$ cat src/rtl/anc_fir_sequencer.sv
// Sequences one ANC sample pair through an external FIR/LMS engine and derives the
// next weight-adjust term from the returned error sample.
module anc_fir_sequencer #(
    parameter int unsigned TAPS        = 128,
    parameter int unsigned TIMEOUT_CYC = TAPS + 16
) (
    input  logic        clk,
    input  logic        rst_n,
    input  logic        en,
    input  logic        adapt_en,
    input  logic [15:0] mu,
    input  logic        in_valid,
    output logic        in_ready,
    input  logic [15:0] ref_sample,
    input  logic [15:0] pri_sample,
    output logic [15:0] fir_x_in,
    output logic [15:0] fir_a_in,
    output logic [15:0] fir_weight_adjust,
    output logic        fir_go,
    input  logic [15:0] fir_out_sample,
    input  logic        fir_done,
    output logic        out_valid,
    output logic [15:0] out_sample,
    output logic        busy,
    output logic        err_timeout,
    input  logic        clr_err,
    output logic [15:0] sample_cnt
);

    localparam int unsigned DW      = 16;
    localparam int unsigned CNT_W   = $clog2(TIMEOUT_CYC + 1);
    // err_timeout must rise TIMEOUT_CYC cycles after fir_go rises; the counter starts
    // one cycle after fir_go and the flag lands one edge after the compare.
    localparam int unsigned TO_LAST = TIMEOUT_CYC - 2;

    typedef enum logic [1:0] {
        S_IDLE,
        S_LAUNCH,
        S_WAIT,
        S_UPDATE
    } state_t;

    state_t           r_state;
    logic             r_buf_full;
    logic [DW-1:0]    r_buf_ref;
    logic [DW-1:0]    r_buf_pri;
    logic [DW-1:0]    r_x;
    logic [DW-1:0]    r_a;
    logic [DW-1:0]    r_wadj_out;
    logic             r_go;
    logic [DW-1:0]    r_wadj;
    logic [DW-1:0]    r_e;
    logic             r_out_valid;
    logic             r_err;
    logic [DW-1:0]    r_cnt;
    logic [CNT_W-1:0] r_tcnt;

    logic             w_hs;
    logic             w_to_hit;
    logic [DW-1:0]    w_wadj_nxt;

    // Q1.15 x Q1.15 -> Q1.15; only -1 * -1 can overflow.
    function automatic logic [DW-1:0] sat_q15(input logic signed [31:0] p);
        return (p[31] != p[30]) ? 16'h7FFF : p[30:15];
    endfunction

    assign w_hs       = in_valid & ~r_buf_full;
    assign w_to_hit   = (r_tcnt == CNT_W'(TO_LAST));
    assign w_wadj_nxt = adapt_en ? sat_q15(32'($signed(r_e)) * 32'($signed(mu))) : '0;

    assign in_ready          = ~r_buf_full;
    assign busy              = (r_state != S_IDLE);
    assign fir_x_in          = r_x;
    assign fir_a_in          = r_a;
    assign fir_weight_adjust = r_wadj_out;
    assign fir_go            = r_go;
    assign out_valid         = r_out_valid;
    assign out_sample        = r_e;
    assign err_timeout       = r_err;
    assign sample_cnt        = r_cnt;

    always_ff @(posedge clk or negedge rst_n) begin
        if (!rst_n) begin
            r_state     <= S_IDLE;
            r_buf_full  <= 1'b0;
            r_buf_ref   <= '0;
            r_buf_pri   <= '0;
            r_x         <= '0;
            r_a         <= '0;
            r_wadj_out  <= '0;
            r_go        <= 1'b0;
            r_wadj      <= '0;
            r_e         <= '0;
            r_out_valid <= 1'b0;
            r_err       <= 1'b0;
            r_cnt       <= '0;
            r_tcnt      <= '0;
        end else begin
            r_go        <= 1'b0;
            r_out_valid <= 1'b0;
            if (w_hs) begin
                r_buf_full <= 1'b1;
                r_buf_ref  <= ref_sample;
                r_buf_pri  <= pri_sample;
            end
            // A timeout set later in this block overrides the clear.
            if (clr_err) begin
                r_err <= 1'b0;
            end
            case (r_state)
                S_IDLE: begin
                    if (en && r_buf_full) begin
                        r_x        <= r_buf_ref;
                        r_a        <= r_buf_pri;
                        r_wadj_out <= r_wadj;
                        r_go       <= 1'b1;
                        r_state    <= S_LAUNCH;
                    end
                end
                S_LAUNCH: begin
                    r_buf_full <= 1'b0;
                    r_tcnt     <= '0;
                    r_state    <= S_WAIT;
                end
                S_WAIT: begin
                    if (fir_done) begin
                        r_e         <= fir_out_sample;
                        r_out_valid <= 1'b1;
                        r_state     <= S_UPDATE;
                    end else if (w_to_hit) begin
                        r_err   <= 1'b1;
                        r_state <= S_IDLE;
                    end else begin
                        r_tcnt <= r_tcnt + CNT_W'(1);
                    end
                end
                S_UPDATE: begin
                    r_cnt   <= r_cnt + 16'd1;
                    r_wadj  <= w_wadj_nxt;
                    r_state <= S_IDLE;
                end
                default: r_state <= S_IDLE;
            endcase
        end
    end

endmodule
$ cat config.mk
export PLATFORM = ihp-sg13g2
export DESIGN_NAME = anc_fir_sequencer
export DESIGN_NICKNAME = d
export VERILOG_FILES = /design/src/rtl/anc_fir_sequencer.sv
export SDC_FILE = /design/constraint.sdc
export NUM_CORES = 1
export LEC_CHECK = 0
export BUFFER_PORTS_ARGS = -buffer_cell sg13g2_buf_2
export CAP_MARGIN = 40
export CORE_MARGIN = 20
export CORE_UTILIZATION = 45
export CTS_BUF_LIST = sg13g2_buf_16
export CTS_CLUSTER_DIAMETER = 150
export DETAILED_ROUTE_END_ITERATION = 16
export HOLD_SLACK_MARGIN = 0.02
export SLEW_MARGIN = 20
export SYNTH_ARGS = -nofsm -noshare
export SYNTH_HDL_FRONTEND = slang
export SYNTH_SLANG_ARGS = --single-unit
$ cat constraint.sdc
create_clock -name clk -period 5.2 [get_ports clk]
set_input_delay 1.3 -clock clk [delete_from_list [all_inputs] [get_ports clk]]
set_output_delay 1.3 -clock clk [all_outputs]
set_load 0.05 [all_outputs]
==> run summary, run 1 <==
Unrepaired setup endpoints after global routing - yes
Finished Layout Cells - 3579
Worst clock skew - 0.0192 ns
Dominant cell type by area after synthesis - dfrbpq_1
Largest net degree at the start of global routing - 17
Post-synthesis sequential area ratio - 0.199
Slowest cell on crit path - a221oi_1
Slew margin rel. - 0.841
Effective utilization at floorplan - 0.455
I/O Buffers - 155
CTS tree - done
Tap Cells - 0
Final worst slack - -0.0108 ns
Vias per std cell - 5.92
Placed inst area - 39400 sq um
Wire length on Metal3 - 36000 um
Total CTS buffers - 49
Clk Latency, worst-skew pair - 0.30 ns
Commonest cells post-synth - nand2_1 (413), xnor2_1 (392), o21ai_1 (269), nor2_1 (198), a21oi_1 (165)
Critical path launch point type - primary input
Starting DRC count in detailed routing - 1220
Hold Crit Class - reg -> reg
Crit-path max FO - 8
Syn nets - 2874
Worst path max stage delay - 0.22 ns
GRT Util Overall - 0.103
Avg Inst Size Synth - 12.5 sq um
Grt ovf - 0
Share of layout cells above drive strength 1 - 0.0972
Clock transition at path regs - 0.02 ns
Die Ht - 319 um
Vias in the first global route - 20300
Syn. warnings - 1
Cells after synthesis - 2803
Crit. End Element - flop
DIE AREA - 102000 sq um
Count leader, synth - nand2_1
Worst-Margin Slew - 0.398 ns
Area Overhead vs Synth - 21.5%
GPL Wtd Cong - 0.517
Clock H-tree levels - 5
WL final - 82600 um
WS Path Type - in -> reg
Placed Cells incl. Taps - 3457
Max-slew violations - 0
Setup TNS - -0.0108 ns
Antenna viol nets, final - 0
Antenna violations before repair - 0
Yosys reg bits - 142
First-pass GRT wire length - 129000 um
Final Critical Period - 5.21 ns
Wl on Metal2 - 42800 um
Yosys top cell area share - 0.199
Worst EP arrival - 5.38 ns
Max frequency - 192 MHz
DRC violations left - 0
Status - finished, violations left
Max-fanout violation count - 1
Final Cycle Share - 1.00
Max Cap Viol - 0
Failing checks - max-fanout violations, negative setup slack
# IOs - 156
CP required - 5.36 ns
Post-synthesis cell area - 35000 sq um
First-pass DRT Iterations - 5
Design Area, Final - 42500 sq um
Routed Metal4 length - 3830 um
Final setup fails - 1
TritonCTS Sinks - 142
Leading post-synthesis cells by cell area - dfrbpq_1 (20%), xnor2_1 (16%), nand2_1 (8.6%), o21ai_1 (7.0%), mux2_1 (5.7%)
Core Area - 76800 sq um
Via count - 21200
Dpl ws - -0.622 ns
CTS root buf - buf_16
Synth Flop Type - dfrbpq_1
FP Rows - 73
Netlist cell types - 37
Routed wire per std cell - 23.1 um
HPWL after DPL - 66100 um
N_diodes - 0
Clock buffer depth - 3
Final hold vios - 0
Layout net count - 3638
Die W - 319 um
[registers in the layout, indices dropped and copies added (netlist names)]
register,flops
fir_x_in,16
fir_a_in,16
r_tcnt,8
out_sample,16
err_timeout,1
fir_weight_adjust,16
out_valid,1
fir_go,1
r_buf_pri,16
r_buf_ref,16
sample_cnt,16
r_wadj,16
r_state,2
r_buf_full,1
[cells in the final DEF, fill, tap and decap left out, drive strengths merged, types with 9 or more instances in the layout]
cell type,netlist,layout
inv,70,84
nand3,59,59
nor4,9,9
mux2,109,109
nor3,35,35
a22oi,68,68
nand3b,15,15
nand2,418,418
and3,21,21
buf,266,1028
and2,84,84
or3,12,12
xnor2,392,392
nor2,199,199
nor2b,32,32
a21o,79,79
xor2,126,126
a21oi,177,177
nand2b,62,62
a221oi,30,30
o21ai,269,269
nand4,49,49
dfrbpq,142,142
or2,73,73
[worst paths after layout]
check,start,end,slack (ns),cells past startpoint
max in group asynchronous,rst_n,r_state[0],2.82,6
max,mu[5],r_wadj[0],-0.01,33
min reg2reg,r_tcnt[7],r_tcnt[7],0.28,1
max reg2reg,out_sample[1],r_wadj[0],0.49,31
min in group asynchronous,rst_n,fir_x_in[0],1.24,1
min,r_tcnt[7],r_tcnt[7],0.28,1
[cells by family (layout without fill, tap and decap cells)]
group,Yosys count,count (layout),synth area share
compound gates,623,623,0.180
xor+xnor,518,518,0.215
buf+inv,336,1112,0.0928
flops,142,142,0.199
mux,109,109,0.0565
simple gates,1075,1075,0.257
[cell type report]
type                    instances  area [sq um]
clock buffers                  49          2220
flip-flops and latches        142          6960
clock inverters                14          76.2
inverters                      70           385
repair buffers                979          7960
multi-input cells            2325         24900
fillers                      4387         34300
[timing repair]
action,CTS,global route
setup endpoints to repair,16,16
resized for setup,7,60
hold buffers,0,0
setup buffers,8,53
pin swaps,18,79
[worst max-delay path, delay by kind of cell]
kind,cells,cell delay [ns]
buffers and inverters,8,1.02
AND/OR/NAND/NOR,8,0.86
AO/OA/AOI/OAI,15,1.95
XOR/XNOR,2,0.26
[metal layers]
metal | vias to the layer above | part of all wire | track usage
Metal3 | 653 | 0.44 | 0.164
Metal5 | - | 0.00041 | 0
Metal1 | 11000 | - | -
Metal2 | 9581 | 0.52 | 0.253
Metal4 | 8 | 0.046 | 0.00301
[through the flow]
stage           util  hold WS, ns
6_report       0.553        0.280
5_1_grt        0.553        0.296
4_1_cts        0.543        0.257
3_5_place_dp   0.512        0.278
3_3_place_gp   0.512        0.272
2_1_floorplan      -        0.258
Power of run 1 is left out: the tool's default activity adds up to more than one toggle a clock period on the data nets, which glitch-free logic cannot reach.
==> run 2, diff against run 1 <==
Settings changed: TNS_END_PERCENT set to 1.
==> run 2 against run 1 <==
Net effect:
- the run still ends with max-fanout violations, negative setup slack unresolved
- clock skew rose by 0.00054 ns
- via count about the same
- core utilization did not move
- first-iteration DRC count grew 2.3%
- count of clock-buffer cells in the layout stayed put
- setup slack worse by 0.0012 ns
- critical path type unchanged
- highest routed layer is now Metal4
==> run summary, run 2 (synthesized netlist as in run 1, its figures left out) <==
Failing checks - max-fanout violations, negative setup slack
CTS root buf - buf_16
Max Cap Viol - 0
N_diodes - 0
Clock H-tree levels - 5
Clock transition at path regs - 0.02 ns
Finished Layout Cells - 3580
Final Critical Period - 5.21 ns
Commonest non-fill, non-tap cell in the layout - buf_1
Share of layout cells above drive strength 1 - 0.0966
Total CTS buffers - 49
Clk Latency, worst-skew pair - 0.30 ns
DIE AREA - 102000 sq um
Max-slew violations - 0
GRT Util Overall - 0.103
Routed wire per std cell - 23.1 um
First-pass GRT wire length - 129000 um
Max frequency - 192 MHz
Final setup fails - 1
Area taken by multi-input logic gates - 24900 sq um
Crit. End Element - flop
Most frequent CP cell - o21ai_1
Max-fanout violation count - 1
Vias in the first global route - 20300
Crit-path max FO - 8
I/O Buffers - 155
First-pass DRT Iterations - 4
Die Ht - 319 um
Starting DRC count in detailed routing - 1248
Vias per std cell - 5.92
Antenna violations before repair - 0
Status - finished, violations left
Worst clock skew - 0.0198 ns
Die W - 319 um
Unrepaired setup endpoints after global routing - yes
Grt ovf - 0
Final Cycle Share - 1.00
CP required - 5.37 ns
GPL Wtd Cong - 0.517
Final hold vios - 0
Largest net degree at the start of global routing - 17
Metal3 Use GR - 0.164
FP Rows - 73
Antenna viol nets, final - 0
WL final - 82700 um
Global route hottest layer - Metal2
Slowest cell on crit path - a221oi_1
Sequential cell area - 6960 sq um
WS Path Type - in -> reg
Worst-Margin Slew - 0.396 ns
CTS tree - done
Placed Cells incl. Taps - 3457
GR Layer Usage Metal2 - 0.253
Clock buffer depth - 3
Effective utilization at floorplan - 0.455
TritonCTS Sinks - 142
Layout net count - 3639
Critical path launch point type - primary input
Tap Cells - 0
Fill cells - 4387
Core Area - 76800 sq um
Most frequent cells in the layout - buf_1 (732), nand2_1 (404), xnor2_1 (392)
Worst path max stage delay - 0.22 ns
HPWL after DPL - 66100 um
DRC violations left - 0
Worst EP arrival - 5.38 ns
Via count - 21200
# IOs - 156
Area Overhead vs Synth - 21.5%
Slew margin rel. - 0.842
Metal4 Resource Use GR - 0.00301
Hold Crit Class - reg -> reg
Final worst slack - -0.0120 ns
CTS Hold Bufs - 0
==> run 2: critical path, delay by kind of cell <==
kind / cells / cell delay (ns)
AOI/OAI and AO/OA: 16 / 2.05
buffers and inverters: 7 / 0.91
and+or+nand+nor: 6 / 0.68
xor gates and xnor gates: 2 / 0.26
muxes: 1 / 0.18
==> run 2: stage by stage <==
stage | hold slack, ns | area, sq um | TNS [ns] | worst slack, ns | util
final | 0.280 | 42500 | -0.0120 | -0.0120 | 0.553
after global routing | 0.296 | 42500 | -3.93 | -0.309 | 0.553
after CTS | 0.257 | 41800 | 0 | 0.0129 | 0.543
after detailed placement | 0.278 | 39400 | -9.40 | -0.622 | 0.512
after global placement | 0.272 | 39300 | -4.28 | -0.291 | 0.512
after floorplan | 0.258 | 35000 | 0 | 0.342 | -
==> run 2: final timing paths <==
check | startpoint | endpoint | slack (ns) | depth (start not counted)
setup / recovery | mu[5] | r_wadj[0] | -0.01 | 32
hold / removal | r_tcnt[7] | r_tcnt[7] | 0.28 | 1
setup reg to reg | out_sample[1] | r_wadj[0] | 0.47 | 30
hold reg to reg | r_tcnt[7] | r_tcnt[7] | 0.28 | 1
max in group asynchronous | rst_n | r_state[0] | 2.81 | 6
min in group asynchronous | rst_n | fir_x_in[0] | 1.25 | 1
==> run 2: routing by layer <==
metal	vias up	wire (um)
Metal5	-	0
Metal4	0	3770
Metal3	669	36000
Metal2	9577	42900
Metal1	11000	-
==> run 2: cell type report <==
cell class,instances,area share
multi-input cells,2325,0.586
repair buffers,980,0.188
flip-flops and latches,142,0.164
clock buffers,49,0.0523
inverters,70,0.00901
clock inverters,14,0.00179
==> run 2: timing repair <==
item / CTS / global route
resized for setup: 7 / 58
setup endpoints to repair: 16 / 16
setup buffers: 8 / 53
pin swaps: 18 / 78
Power of run 2 is left out for the same reason.
==> run 3, diff against run 2 <==
==> constraint.sdc (replaced) <==
create_clock -name clk -period 5.2 [get_ports clk]
set_input_delay 0.26 -clock clk [delete_from_list [all_inputs] [get_ports clk]]
set_output_delay 0.26 -clock clk [all_outputs]
set_load 0.05 [all_outputs]
==> run 3 against run 2 <==
Net effect:
- the flow finishes with violations (max-fanout violations)
- sequential cell count unchanged
- fmax increased by 5.9%
- die area unchanged
- critical path depth unchanged
- via count decreased by 11%
- core utilization decreased by 6.4 points
- routed wire length decreased by 7.9%
- sequential share of layout area increased by 2.1 points
- non-clock buffer count decreased by 594
==> run summary, run 3 (synthesized netlist as in run 1, its figures left out) <==
Area Overhead vs Synth - 7.44%
Die W - 319 um
Max-slew violations - 0
Via count - 18900
Crit-path max FO - 8
I/O Buffers - 155
Total CTS buffers - 49
Layout net count - 3045
CP startpoint - out_sample[4]
Starting DRC count in detailed routing - 1116
Routed wire per std cell - 25.5 um
Die Ht - 319 um
Grt ovf - 0
Fill cells - 4592
Max Cap Viol - 0
Clock transition at path regs - 0.03 ns
N_diodes - 0
Commonest non-fill, non-tap cell in the layout - nand2_1
Clk Latency, worst-skew pair - 0.30 ns
DRC violations left - 0
First-pass GRT wire length - 118000 um
CTS Hold Bufs - 0
Tap Cells - 0
Vias per std cell - 6.33
Slowest cell on crit path - dfrbpq_1
Final setup fails - 0
DIE AREA - 102000 sq um
Worst path max stage delay - 0.29 ns
Most frequent CP cell - xnor2_1
Crit. End Element - flop
Vias in the first global route - 18100
# IOs - 156
Final hold vios - 0
Final Core Density - 0.489
Share of layout cells above drive strength 1 - 0.0854
Core Area - 76800 sq um
Failing checks - max-fanout violations
TritonCTS Sinks - 142
Clock H-tree levels - 5
Most frequent cells in the layout - nand2_1 (410), xnor2_1 (392), o21ai_1 (269)
FP Rows - 73
GRT Util Overall - 0.0949
Status - finished, violations left
Max frequency - 203 MHz
Slew margin rel. - 0.780
Critical path launch point type - flop
Antenna violations before repair - 0
CTS tree - done
CTS root buf - buf_16
Hold Crit Class - in -> reg
Worst-Margin Slew - 0.551 ns
GPL Wtd Cong - 0.513
Largest net degree at the start of global routing - 17
WS Path Type - reg -> reg
Worst reg2reg startpoint - out_sample[4]
Final Cycle Share - 0.947
Antenna viol nets, final - 0
CP required - 5.36 ns
First-pass DRT Iterations - 5
Worst EP arrival - 5.09 ns
Final Critical Period - 4.92 ns
Worst hold start - ref_sample[13]
Worst clock skew - 0.0230 ns
Max-fanout violation count - 1
Effective utilization at floorplan - 0.455
HPWL after DPL - 61000 um
Clock buffer depth - 3
WL final - 76100 um
run 3: changes by cell type in the layout (fill, tap and decap cells not counted), moves of 5 or more:
cell,change
buf_16,-5
buf_1,-520
nand2_1,+6
buf_8,-12
buf_2,-50
nand2_2,-6
buf_4,-7
run 3: worst paths after layout:
| path | end | slack, ns | depth (start not counted) |
|---|---|---|---|
| min in group asynchronous | r_buf_ref[15] | 0.37 | 2 |
| min reg2reg | r_tcnt[7] | 0.28 | 1 |
| min | r_buf_ref[13] | 0.15 | 2 |
| max in group asynchronous | out_sample[10] | 3.93 | 5 |
| max | r_wadj[2] | 0.28 | 32 |
| max reg2reg | r_wadj[2] | 0.28 | 32 |
run 3: cell type report:
class | instances | area, sq um | share of cell area
Sequential cell | 142 | 6960 | 0.185
Clock inverter | 14 | 76.2 | 0.00203
Clock buffer | 49 | 2220 | 0.0591
Multi-Input combinational cell | 2325 | 24800 | 0.660
Timing Repair Buffer | 386 | 3130 | 0.0833
Inverter | 70 | 381 | 0.0101
run 3: what timing repair did:
item	in CTS	in global routing
gates resized for setup	0	10
endpoints found under the setup margin	0	14
setup buffers	0	18
run 3: critical path: cells and delay by family (launching register included):
family / cells / cell delay (ns)
multiplexers: 1 / 0.18
AND/OR/NAND/NOR: 5 / 0.70
AO/OA/AOI/OAI: 11 / 1.46
buffers and inverters: 8 / 0.97
XOR/XNOR: 7 / 1.19
flip-flops: 1 / 0.29
run 3: through the flow:
step / cell area (sq um) / TNS [ns] / setup WS (ns) / hold WS, ns / instances
finish: 37600 / 0 / 0.277 / 0.155 / 2986
global route: 37600 / -0.286 / -0.0783 / 0.0384 / 2986
CTS: 37400 / 0 / 0.195 / 0.0440 / 2968
detailed placement: 35100 / 0 / 0.124 / 0.275 / 2905
global placement: 35100 / 0 / 0.169 / 0.272 / 2905
floorplan: 35000 / 0 / 1.23 / 0.258 / 2803
run 3: metal layers:
| metal | wire (um) | vias to the layer above | GRT usage |
|---|---|---|---|
| Metal2 | 39500 | 8602 | 0.234 |
| Metal3 | 33400 | 519 | 0.151 |
| Metal1 | - | 9763 | - |
| Metal5 | 34 | - | 0 |
| Metal4 | 3220 | 9 | 0.00209 |
Power of run 3 is left out for the same reason.
